## src/rtl/axi4_lite_pkg.sv

```systemverilog
// Shared AXI4-Lite response encodings for the read and write slaves.
// Ports: none (package).
// Contents: resp_t, RESP_OKAY/RESP_SLVERR, backend result mapping helper.
package axi4_lite_pkg;

  typedef logic [1:0] resp_t;

  localparam resp_t RESP_OKAY   = 2'b00;
  localparam resp_t RESP_SLVERR = 2'b10;

  // Backend reports 1 for success; anything else is a slave error.
  function automatic resp_t backend_resp(input logic ok);
    return ok ? RESP_OKAY : RESP_SLVERR;
  endfunction

endpackage

```

## src/rtl/axi4_lite_resp_fifo.sv

```systemverilog
// In-order response FIFO holding {resp, data}; head is driven straight from storage registers.
// Ports: clk/rst_n; push_i + push_resp_i/push_data_i; pop_i; empty_o/full_o; head_resp_o/head_data_o.
// Push and pop may coincide at any occupancy; pointers wrap modulo depth.
module axi4_lite_resp_fifo
  import axi4_lite_pkg::*;
#(
  parameter int data_width = 32,
  parameter int depth      = 2
) (
  input  logic                  clk,
  input  logic                  rst_n,
  input  logic                  push_i,
  input  resp_t                 push_resp_i,
  input  logic [data_width-1:0] push_data_i,
  input  logic                  pop_i,
  output logic                  empty_o,
  output logic                  full_o,
  output resp_t                 head_resp_o,
  output logic [data_width-1:0] head_data_o
);

  localparam int PW = (depth > 1) ? $clog2(depth) : 1;
  localparam int CW = $clog2(depth + 1);
  localparam int EW = data_width + 2;

  logic [EW-1:0] mem_q [depth];
  logic [PW-1:0] wptr_q, wptr_d, rptr_q, rptr_d;
  logic [CW-1:0] count_q, count_d;

  function automatic logic [PW-1:0] ptr_inc(input logic [PW-1:0] p);
    if (p == PW'(depth - 1)) return '0;
    return p + PW'(1);
  endfunction

  always_comb begin
    wptr_d  = wptr_q;
    rptr_d  = rptr_q;
    count_d = count_q + CW'(push_i) - CW'(pop_i);
    if (push_i) wptr_d = ptr_inc(wptr_q);
    if (pop_i)  rptr_d = ptr_inc(rptr_q);
  end

  // Storage is reset too, so the head reads as zero straight out of reset.
  always_ff @(posedge clk or negedge rst_n) begin
    if (!rst_n) begin
      for (int i = 0; i < depth; i++) mem_q[i] <= '0;
      wptr_q  <= '0;
      rptr_q  <= '0;
      count_q <= '0;
    end else begin
      if (push_i) mem_q[wptr_q] <= {push_resp_i, push_data_i};
      wptr_q  <= wptr_d;
      rptr_q  <= rptr_d;
      count_q <= count_d;
    end
  end

  assign empty_o     = (count_q == '0);
  assign full_o      = (count_q == CW'(depth));
  assign head_resp_o = mem_q[rptr_q][EW-1 -: 2];
  assign head_data_o = mem_q[rptr_q][data_width-1:0];

endmodule

```

## src/rtl/axi4_lite_slave_read_pipe.sv

```systemverilog
// AXI4-Lite read slave: up to resp_depth outstanding ARs, issued in order to a register backend.
// Ports: clk/rst_n; backend read_req/read_addr/read_prot out, read_ready/read_response/read_value in;
//        AXI AR (araddr/arprot/arvalid/arready) and R (rdata/rresp/rvalid/rready) channels.
module axi4_lite_slave_read_pipe
  import axi4_lite_pkg::*;
#(
  parameter int addr_width     = 7,
  parameter int data_width     = 32,
  parameter int resp_depth     = 2,
  parameter int timeout_cycles = 0
) (
  input  logic                  clk,
  input  logic                  rst_n,
  output logic                  read_req,
  output logic [addr_width-1:0] read_addr,
  output logic [2:0]            read_prot,
  input  logic                  read_ready,
  input  logic                  read_response,
  input  logic [data_width-1:0] read_value,
  input  logic [addr_width-1:0] s_axi_araddr,
  input  logic [2:0]            s_axi_arprot,
  input  logic                  s_axi_arvalid,
  output logic                  s_axi_arready,
  output logic [data_width-1:0] s_axi_rdata,
  output logic [1:0]            s_axi_rresp,
  output logic                  s_axi_rvalid,
  input  logic                  s_axi_rready
);

  if (!(data_width == 32 || data_width == 64)) begin : g_bad_data_width
    $error("axi4_lite_slave_read_pipe: data_width must be 32 or 64");
  end
  if (resp_depth < 1) begin : g_bad_resp_depth
    $error("axi4_lite_slave_read_pipe: resp_depth must be at least 1");
  end

  localparam int OW = $clog2(resp_depth + 1);

  logic                  arready_q, arready_d;
  logic                  req_q, req_d;
  logic [addr_width-1:0] addr_q, addr_d;
  logic [2:0]            prot_q, prot_d;
  logic [OW-1:0]         outst_q, outst_d;

  logic                  ar_hs, r_hs, complete, timeout_hit;
  logic                  fifo_empty, fifo_full, fifo_push, fifo_pop;
  resp_t                 push_resp, head_resp;
  logic [data_width-1:0] push_data;

  assign ar_hs    = s_axi_arvalid & arready_q;
  assign r_hs     = s_axi_rvalid & s_axi_rready;
  assign complete = req_q & (read_ready | timeout_hit);

  // Timeout counter exists only when enabled; it counts request cycles without read_ready.
  if (timeout_cycles > 0) begin : g_tmo
    localparam int TW = (timeout_cycles > 1) ? $clog2(timeout_cycles) : 1;
    logic [TW-1:0] tcnt_q, tcnt_d;

    always_comb begin
      tcnt_d = tcnt_q;
      if (ar_hs)                    tcnt_d = '0;
      else if (req_q && !read_ready) tcnt_d = tcnt_q + TW'(1);
    end

    always_ff @(posedge clk or negedge rst_n) begin
      if (!rst_n) tcnt_q <= '0;
      else        tcnt_q <= tcnt_d;
    end

    // A real read_ready in the last allowed cycle takes priority over the timeout.
    assign timeout_hit = req_q & ~read_ready & (tcnt_q == TW'(timeout_cycles - 1));
  end else begin : g_no_tmo
    assign timeout_hit = 1'b0;
  end

  always_comb begin
    outst_d = outst_q + OW'(ar_hs) - OW'(r_hs);
    req_d   = req_q;
    addr_d  = addr_q;
    prot_d  = prot_q;
    // ar_hs only happens while the slot is idle, so it never collides with a completion.
    if (ar_hs) begin
      req_d  = 1'b1;
      addr_d = s_axi_araddr;
      prot_d = s_axi_arprot;
    end else if (complete) begin
      req_d  = 1'b0;
    end
    // Accept again only if there is room for another response and the backend slot frees up.
    arready_d = (outst_d < OW'(resp_depth)) & ~ar_hs & (~req_q | complete);
  end

  always_ff @(posedge clk or negedge rst_n) begin
    if (!rst_n) begin
      arready_q <= 1'b0;
      req_q     <= 1'b0;
      addr_q    <= '0;
      prot_q    <= '0;
      outst_q   <= '0;
    end else begin
      arready_q <= arready_d;
      req_q     <= req_d;
      addr_q    <= addr_d;
      prot_q    <= prot_d;
      outst_q   <= outst_d;
    end
  end

  // Timeout completions carry SLVERR with zero data.
  assign push_resp = read_ready ? backend_resp(read_response) : RESP_SLVERR;
  assign push_data = read_ready ? read_value : '0;
  // The outstanding limit already keeps the FIFO from filling; the full term is a cheap backstop.
  assign fifo_push = complete & (~fifo_full | fifo_pop);
  assign fifo_pop  = r_hs;

  axi4_lite_resp_fifo #(
    .data_width (data_width),
    .depth      (resp_depth)
  ) u_resp_fifo (
    .clk         (clk),
    .rst_n       (rst_n),
    .push_i      (fifo_push),
    .push_resp_i (push_resp),
    .push_data_i (push_data),
    .pop_i       (fifo_pop),
    .empty_o     (fifo_empty),
    .full_o      (fifo_full),
    .head_resp_o (head_resp),
    .head_data_o (s_axi_rdata)
  );

  assign s_axi_rvalid  = ~fifo_empty;
  assign s_axi_rresp   = head_resp;
  assign s_axi_arready = arready_q;
  assign read_req      = req_q;
  assign read_addr     = addr_q;
  assign read_prot     = prot_q;

endmodule

```

## config.mk

```make
export PLATFORM = ihp-sg13g2
export DESIGN_NAME = axi4_lite_slave_read_pipe
export DESIGN_NICKNAME = d
export VERILOG_FILES = /design/src/rtl/axi4_lite_pkg.sv /design/src/rtl/axi4_lite_resp_fifo.sv /design/src/rtl/axi4_lite_slave_read_pipe.sv
export SDC_FILE = /design/constraint.sdc
export NUM_CORES = 1
export LEC_CHECK = 0
export ABC_AREA = 1
export CELL_PAD_IN_SITES_DETAIL_PLACEMENT = 0
export CELL_PAD_IN_SITES_GLOBAL_PLACEMENT = 1
export CORE_MARGIN = 20
export CORE_UTILIZATION = 30
export CTS_CLUSTER_DIAMETER = 30
export DETAILED_ROUTE_END_ITERATION = 8
export DONT_BUFFER_PORTS = 1
export PLACE_DENSITY_LB_ADDON = 0.1
export SYNTH_ARGS = -nofsm -noshare
export SYNTH_HDL_FRONTEND = slang
export SYNTH_SLANG_ARGS = --single-unit
```

## constraint.sdc

```tcl
create_clock -name clk -period 2.4 [get_ports clk]
set_input_delay 0 -clock clk [delete_from_list [all_inputs] [get_ports clk]]
set_output_delay 0 -clock clk [all_outputs]
set_load 0.01 [all_outputs]
```

* Word level (Yosys, flattened, before mapping)
Cells that the tools add are included.
** Storage, ports and cells
- Register bits after elaboration :: 86
** Operators by class
- Equal/unequal tests :: 1
- Muxes and demuxes :: 19
- Order comparisons :: 4
- Reductions and logical operators :: 3
- Bitwise gates (word level) :: 14
- Add/subtract/negate cells :: 6
** Operators with widths (count)
- $mux W34 :: 4
- $bwmux W68 :: 1
- $demux W34 S1 :: 1
- $mux W32 :: 1
- $mux W1 :: 10
- $and A1 B1 Y1 :: 6
- $add A2 B1 Y2 :: 2
- $ge A2 B2 Y1 const B :: 2
- $mux W2 :: 2
- $not A1 Y1 :: 4
- $not A1 Y2 :: 2
- $sub A2 B1 Y2 :: 2
- $add A1 B1 Y1 const B :: 2
- $eq A2 B2 Y1 const B :: 1
- $logic_not A2 Y1 :: 1
- $lt A2 B1 Y1 const B :: 1
- $lt A2 B2 Y1 const B :: 1
- $or A1 B1 Y1 :: 2
- $reduce_bool A2 Y1 :: 1
- $logic_and A1 B1 Y1 :: 1

* Longest topological paths before layout
Gate-level depths: netlist of run 1.
- Depth after elaboration :: 7
- Mapped depth :: 8
- Depth with buffers taken out :: 8

* Hierarchy
From an unflattened synthesis of run 1, not the netlist that was laid out.
** Second synthesis, totals
- Cell total of the unflattened synthesis :: 441
- Area total of the unflattened synthesis :: 7477.1 µm²
** Modules (own cells, without submodules)
- axi4_lite_resp_fifo :: instances 1, area an instance 5884.1 µm², seq. area each 3527.2 µm², cells each 318
- axi4_lite_slave_read_pipe :: instances 1, area an instance 1593.0 µm², seq. area each 685.8 µm², cells each 123

* Worst setup path after synthesis of run 1
No wires, ideal clock.
- Path type :: flip-flop to flip-flop
- Start point :: register req_q (netlist: read_req)
- End point :: register u_resp_fifo.mem_q[16] in the netlist's numbering
- Setup slack :: 1.493 ns
- Cell stages (with the launch flop) :: 8
- Buffers on the path :: 2
- Data arrival time :: 0.780 ns
- Path through :: dfrbpq_1 > nand2_1 > nand2b_2 > nor2b_2 > buf_4 > buf_8 > nand3_1 > o21ai_1
** On the way
- Longest elaborated chain between the ends :: 2
** RTL lines
- start: declaration :: line axi4_lite_slave_read_pipe.sv:40 : logic req_q, req_d;
- start signal: assignment :: line axi4_lite_slave_read_pipe.sv:102 : req_q <= req_d;
- $and A1 B1 Y1 :: line axi4_lite_slave_read_pipe.sv:52 : assign complete = req_q & (read_ready | timeout_hit);
- $and A1 B1 Y1 :: line axi4_lite_slave_read_pipe.sv:113 : assign fifo_push = complete & (~fifo_full | fifo_pop);
- end signal: indexed assignment :: line axi4_lite_resp_fifo.sv:51 : if (push_i) mem_q[wptr_q] <= {push_resp_i, push_data_i};
- end: declaration :: line axi4_lite_resp_fifo.sv:26 : logic [EW-1:0] mem_q [depth];
No other way between the ends.
A chain may end at the register's enable or synchronous reset.

* Worst setup path in the final report of run 1
- Start point :: input port read_ready
- End point :: register u_resp_fifo.mem_q[3] in the netlist's numbering
** On the way
- Longest elaborated chain between the ends :: 2
** RTL lines
- start: declaration :: line axi4_lite_slave_read_pipe.sv:17 : input logic read_ready,
- $mux W32 / $and A1 B1 Y1 (equally long branches) :: line axi4_lite_slave_read_pipe.sv:111, axi4_lite_slave_read_pipe.sv:52
- $bwmux W68 / $and A1 B1 Y1 (equally long branches) :: line axi4_lite_resp_fifo.sv:51, axi4_lite_slave_read_pipe.sv:113
Parallel ways exist; a longest one is shown, timed or not.

==> flow_summary.ini, run 1 <==
[status]
status = finished with violations
failed_checks = fanout limit

[critical_path]
cp.required_ns = 2.57
critPathTopFamily = buffers and inverters
crit_path_end_kind = flop
crit_type = primary input to flop
crit_path_max_fanout = 27
max_stage_delay_ns = 0.41
arrival_ns = 2.16
crit_path_top_delay_cell = dlygate4sd3_1
cp_common_cell = buf_1
cp_cell_sequence = dlygate4sd3_1 > buf_1 > buf_1 > nand2_1 > nand2b_2 > nor2b_2 > buf_1 > buf_1 > buf_1 > nand3_1 > dlygate4sd3_1 > o21ai_1
cp_num_buf_inv = 7
cp-start-kind = primary input
crit_cells = 12
worstRegToRegCells = 9

[synth]
yosysUniqueCellTypes = 21
synth_seq_area_share = 0.582
synth_warnings = 1
synth_area_leader_cell = dfrbpq_1
post-synth-top-count-cell = o21ai_1
synth_flop_cell = dfrbpq_1
synth_area_leaders = dfrbpq_1 58%, o21ai_1 13%, nand3_1 8.5%
synth_common_cells = 102 x o21ai_1, 84 x dfrbpq_1, 74 x inv_1
postSynthAreaPerCell_um2 = 16.5
synth_area_mm2 = 0.00707
synth-seq-cells = 84
synth_top_area_share = 0.582
synth_fp_nets = 477
syn_inst = 429

[clock_tree]
cts_sinks = 84
cts_resized = 0
insertion_delay_ns = 0.30
clock_path_buffers = 2
ctsHoldBuffers = 71
cts_tree = built
clk_pin_slew_worst_paths_ns = 0.03
cts_buffers = 17
postCtsSetupBuffers = 0
htreeDepth = 4
root_buffer = buf_8

[final_layout]
area_growth_pct = 28.4
antenna_cells = 0
fill_cells = 1410
final_nets = 575
utilization = 0.402
layout-drive-gt1-share = 0.0447
design_area_mm2 = 0.00907

[route]
vias = 3058
first_iter_violations = 138
routed_via_density = 5.69
detail-route-antenna-nets = 0
drt_first_pass_iters = 4
remaining_drc_errors = 0
wl_mm = 14.9
detail_route.wl_per_cell_um = 27.8

[power]
combPwrFrac = 0.200
p_total_mw = 5.45
switching_share = 0.239
irDropWorstVdd_mv = 2.67
internal_power_mw = 4.15
p_leak_nw = 904
switchingPower_mw = 1.30
p_clk_frac = 0.271
powerDensity_mw_per_mm2 = 601
seqPwrFrac = 0.529

[place]
globalplace.congestion = 0.511
port_buffers = 0
hpwl_mm = 9.95
place_area_mm2 = 0.00699

[sta]
period_minus_slack_ns = 1.99
slew-limit-headroom = 0.885
finalMaxSlewViolations = 0
max_freq_mhz = 503
finalSetupViolations = 0
worstMarginPinSlew_ns = 0.287
drv_fanout = 2
finalSetupTns_ns = 0
hold_violations = 0
finalCritPeriodShare = 0.829
fin_skew_ns = 0.00313
grt_setup_unrepaired = false

[floorplan]
dieHeight_um = 193
pin_count = 95
coreArea_mm2 = 0.0226
die-area_mm2 = 0.0374
n_tap_cell = 0
die_w_um = 193
fp-row-count = 39
initial_utilization = 0.313

[global_route]
grt_first_pass_wirelength_mm = 22.8
grt-ovfl-total = 0
track_usage = 0.0558
grt_max_degree = 85
antenna_found_initial = 0
grt_pass1_vias = 3317

[min_path]
worstHoldPathCells = 2
holdCritPathClass = primary input to flop

[job]
cap_violations = 0
area by class of cell:
type | instances | area [um2] | area share
flip-flops and latches | 84 | 4120 | 0.454
multi-input cells | 239 | 2240 | 0.247
repair buffers | 110 | 1490 | 0.165
clock buffers | 17 | 749 | 0.0826
inverters | 74 | 403 | 0.0444
clock inverters | 12 | 65.3 | 0.00720
tie cells | 1 | 7.26 | 0.000800
worst reg2reg max path, delay by kind of cell (launching register included):
kind | cells | stage delay, ns
buf+inv | 4 | 0.97
simple gates | 4 | 0.41
flops | 1 | 0.23
compound gates | 1 | 0.04
power by group through the flow:
| stage | Clock, mW | Sequential [mW] | Combinational (mW) |
|---|---|---|---|
| 2_1_floorplan | 0 | 2.84 | 0.810 |
| 3_3_place_gp | 0 | 2.91 | 1.00 |
| 3_5_place_dp | 0 | 2.91 | 1.01 |
| 4_1_cts | 1.51 | 2.89 | 1.10 |
| 5_1_grt | 1.57 | 2.93 | 1.27 |
| 6_report | 1.48 | 2.88 | 1.09 |
sequential cells by signal (all words and copies together), names as in the netlist:
signal               flops
outst_q                  2
read_addr                7
read_prot                3
read_req                 1
s_axi_arready            1
u_resp_fifo.count_q      2
u_resp_fifo.mem_q       66
u_resp_fifo.rptr_q       1
u_resp_fifo.wptr_q       1
metal layers:
metal / global-route usage / wire length (um) / up-vias
Metal5: 0 / 0 / -
Metal2: 0.129 / 7810 / 1384
Metal4: 0 / 20 / 0
Metal3: 0.0975 / 7120 / 8
Metal1: - / - / 1666
path summary, 6_finish.rpt:
check,from,end,slack [ns]
worst max-delay path,read_ready,u_resp_fifo.mem_q[3]$_DFFE_PN0P_,0.41
worst min-delay path,s_axi_arvalid,read_addr[4]$_DFFE_PN0P_,0.06
worst max register to register,read_req$_DFFE_PN0P_,u_resp_fifo.mem_q[3]$_DFFE_PN0P_,0.62
worst min register to register,u_resp_fifo.mem_q[33]$_DFFE_PN0P_,u_resp_fifo.mem_q[33]$_DFFE_PN0P_,0.30
max in group asynchronous,rst_n,u_resp_fifo.mem_q[40]$_DFFE_PN0P_,1.91
min in group asynchronous,rst_n,read_addr[6]$_DFFE_PN0P_,0.44
cell families after synthesis:
kind of cell / count (synthesis) / share of synthesized area
AOI/OAI and AO/OA: 103 / 0.132
xor gates and xnor gates: 8 / 0.0164
buffers and inverters: 105 / 0.0996
DFF: 84 / 0.582
muxes: 10 / 0.0257
other: 1 / 0.00103
and+or+nand+nor: 118 / 0.143
per-stage QoR:
step / setup slack, ns / std cells / hold slack (ns)
2_1_floorplan: 1.49 / 429 / 0.0970
3_3_place_gp: 1.04 / 429 / 0.108
3_5_place_dp: 1.02 / 429 / 0.110
4_1_cts: 0.0392 / 529 / -0.162
5_1_grt: 0.193 / 537 / 0.0554
6_report: 0.410 / 537 / 0.0576
cells in the final DEF (no fill, tap or decap), types with 6 or more instances in the layout:
cell type / instances
nand3_1: 66
buf_1: 35
nand2_1: 43
dlygate4sd3_1: 72
mux2_1: 10
buf_16: 17
dfrbpq_1: 84
o21ai_1: 102
inv_1: 86
xnor2_1: 6
No activity file was read; power rests on OpenSTA's default activity.
==> run 2: changes to the inputs <==
Settings changed: ABC_AREA 1 to 0.
Clock period 2.4 ns to 2.05 ns, I/O delays scaled along.
==> run 2 against run 1 <==
  * The flow still finishes with violations (fanout limit)
  * Synthesized cell count down 35%
  * Cell count decreased by 33%
  * Critical path depth fell by 7
  * Worst setup slack better by 0.33 ns
  * First-iteration DRC count fell by 37%
  * Flip-flop and latch count stayed put
  * Clock power is 17% higher
  * Routed wire length fell by 8.7%
  * Sequential power up 27%
  * Power is 25% higher
  * Count of clock-buffer cells in the layout unchanged
  * Core utilization shrank 2.0 points
  * Highest routed layer is now Metal5
==> flow_summary.ini, run 2 <==
[route]
remaining_drc_errors = 0
wl_mm = 13.6
vias = 2248
drt_first_pass_iters = 4
routed_via_density = 6.23
detail_route.wl_per_cell_um = 37.8
detail-route-antenna-nets = 0
first_iter_violations = 87

[global_route]
grt_first_pass_wirelength_mm = 19.8
grt_max_degree = 85
track_usage = 0.0502
antenna_found_initial = 0
grt_pass1_vias = 2683
grt-ovfl-total = 0

[floorplan]
fp-row-count = 39
dieHeight_um = 193
n_tap_cell = 0
pin_count = 95
die_w_um = 193
initial_utilization = 0.312
coreArea_mm2 = 0.0224
die-area_mm2 = 0.0371

[sta]
finalSetupViolations = 0
finalMaxSlewViolations = 0
period_minus_slack_ns = 1.31
hold_violations = 0
slew-limit-headroom = 0.874
hold_ws_ns = 0.0380
drv_fanout = 2
worstMarginPinSlew_ns = 0.315
max_freq_mhz = 762
fin_skew_ns = 0.00633
grt_setup_unrepaired = false
finalSetupTns_ns = 0
finalCritPeriodShare = 0.640

[critical_path]
cp-start-kind = flop
crit_path_top_delay_cell = buf_1
cp_num_buf_inv = 2
crit_path_max_fanout = 8
crit_path_end_kind = flop
arrival_ns = 1.50
critPathTopFamily = buffers and inverters
cp.required_ns = 2.23
cp_cell_sequence = nand3b_1 > a21oi_2 > buf_1 > buf_1 > mux2_1
crit_type = flop to flop
cp_common_cell = buf_1
max_stage_delay_ns = 0.28

[final_layout]
utilization = 0.382
largest_reg_flops = 66
layout-drive-gt1-share = 0.0776
antenna_cells = 0
fill_cells = 1334
final_nets = 399
area_growth_pct = 22.5
layout_common_cells = 104 x mux2_1, 84 x dfrbpq_1, 47 x dlygate4sd3_1
layout_commonest_cell = mux2_1
top_register = u_resp_fifo.mem_q
design_area_mm2 = 0.00857

[synth]
synth_warnings = 1
synth_area_leaders = dfrbpq_1 59%, mux2_1 27%, and2_1 4.1%
synth_fp_nets = 325
synth_seq_area_share = 0.588
synth-seq-cells = 84
synth_common_cells = 104 x mux2_1, 84 x dfrbpq_1, 32 x and2_1
synth_top_area_share = 0.588
synth_area_mm2 = 0.00700
yosysUniqueCellTypes = 26
postSynthAreaPerCell_um2 = 25.3
syn_inst = 277
synth_flop_cell = dfrbpq_1
post-synth-top-count-cell = mux2_1
synth_area_leader_cell = dfrbpq_1

[clock_tree]
ctsHoldBuffers = 46
postCtsSetupBuffers = 0
cts_tree = built
insertion_delay_ns = 0.30
cts_resized = 0
clk_pin_slew_worst_paths_ns = 0.03
cts_sinks = 84
root_buffer = buf_8
cts_buffers = 17
clock_path_buffers = 2
htreeDepth = 4

[status]
status = finished with violations
failed_checks = fanout limit

[place]
port_buffers = 0
place_area_mm2 = 0.00690
globalplace.congestion = 0.529
hpwl_mm = 9.11

[power]
powerDensity_mw_per_mm2 = 796
irDropWorstVdd_mv = 7.52
p_leak_nw = 940

[min_path]
holdCritPathClass = primary input to flop

[job]
cap_violations = 0
==> run 2: cell types whose count changed after synthesis, moves of 5 or more <==
cell / previous run / this run
mux2_1: 10 / 104
o21ai_1: 102 / 4
nand3_1: 66 / 2
buf_4: 5 / 0
inv_1: 74 / 3
nand2_1: 43 / 4
mux2_2: 0 / 6
and2_1: 0 / 32
buf_1: 20 / 7
==> run 2: layout make-up <==
| cell class | instances | area [um2] | share of cell area |
|---|---|---|---|
| Clock buffer | 17 | 749 | 0.0874 |
| Clock inverter | 12 | 65.3 | 0.00762 |
| Inverter | 3 | 16.3 | 0.00191 |
| Multi-Input combinational cell | 173 | 2640 | 0.308 |
| Sequential cell | 84 | 4120 | 0.480 |
| Tie cell | 1 | 7.26 | 0.000847 |
| Timing Repair Buffer | 71 | 980 | 0.114 |
==> run 2: power breakdown <==
part | internal (mW) | switching (mW) | total [mW]
clock | 1.18 | 0.542 | 1.73
sequential | 3.33 | 0.330 | 3.66
combinational | 0.882 | 0.560 | 1.44
==> run 2: path summary, 6_finish.rpt <==
path	startpoint	endpoint	slack (ns)	cells past startpoint
min in group asynchronous	rst_n	u_resp_fifo.mem_q[19]$_DFFE_PN0P_	0.43	2
worst max register to register	read_req$_DFFE_PN0P_	u_resp_fifo.mem_q[61]$_DFFE_PN0P_	0.74	5
worst min register to register	outst_q[1]$_DFF_PN0_	outst_q[1]$_DFF_PN0_	0.28	1
worst min-delay path	s_axi_arvalid	read_addr[4]$_DFFE_PN0P_	0.04	2
max in group asynchronous	rst_n	u_resp_fifo.mem_q[4]$_DFFE_PN0P_	1.57	2
worst max-delay path	read_req$_DFFE_PN0P_	u_resp_fifo.mem_q[61]$_DFFE_PN0P_	0.74	5
==> run 2: kinds of logic after synthesis <==
group / Yosys count / synth area share
AO/OA/AOI/OAI: 12 / 0.0184
AND/OR/NAND/NOR: 46 / 0.0615
other: 1 / 0.00104
XOR/XNOR: 5 / 0.0104
multiplexers: 110 / 0.287
buffers and inverters: 19 / 0.0337
flip-flops: 84 / 0.588
==> run 2: layer usage <==
metal   vias up  wire length (um)  track usage
Metal5        -                 1            0
Metal4        2                 9            0
Metal3        6              6720       0.0890
Metal2     1046              6910        0.114
Metal1     1194                 -            -
==> run 2: worst register-to-register path, delay by kind of cell (launching register included) <==
family                 cells  stage delay (ns)
AO/OA/AOI/OAI              1             0.09
buffers and inverters      2             0.48
flip-flops                 1             0.27
multiplexers               1             0.22
AND/OR/NAND/NOR            1             0.13
==> run 2: metrics by stage <==
step	instances	setup slack (ns)	total power, mW
2_1_floorplan	277	1.10	4.77
3_3_place_gp	278	0.721	5.10
3_5_place_dp	278	0.697	5.10
4_1_cts	353	0.644	6.91
5_1_grt	361	0.600	7.18
6_report	361	0.738	6.83
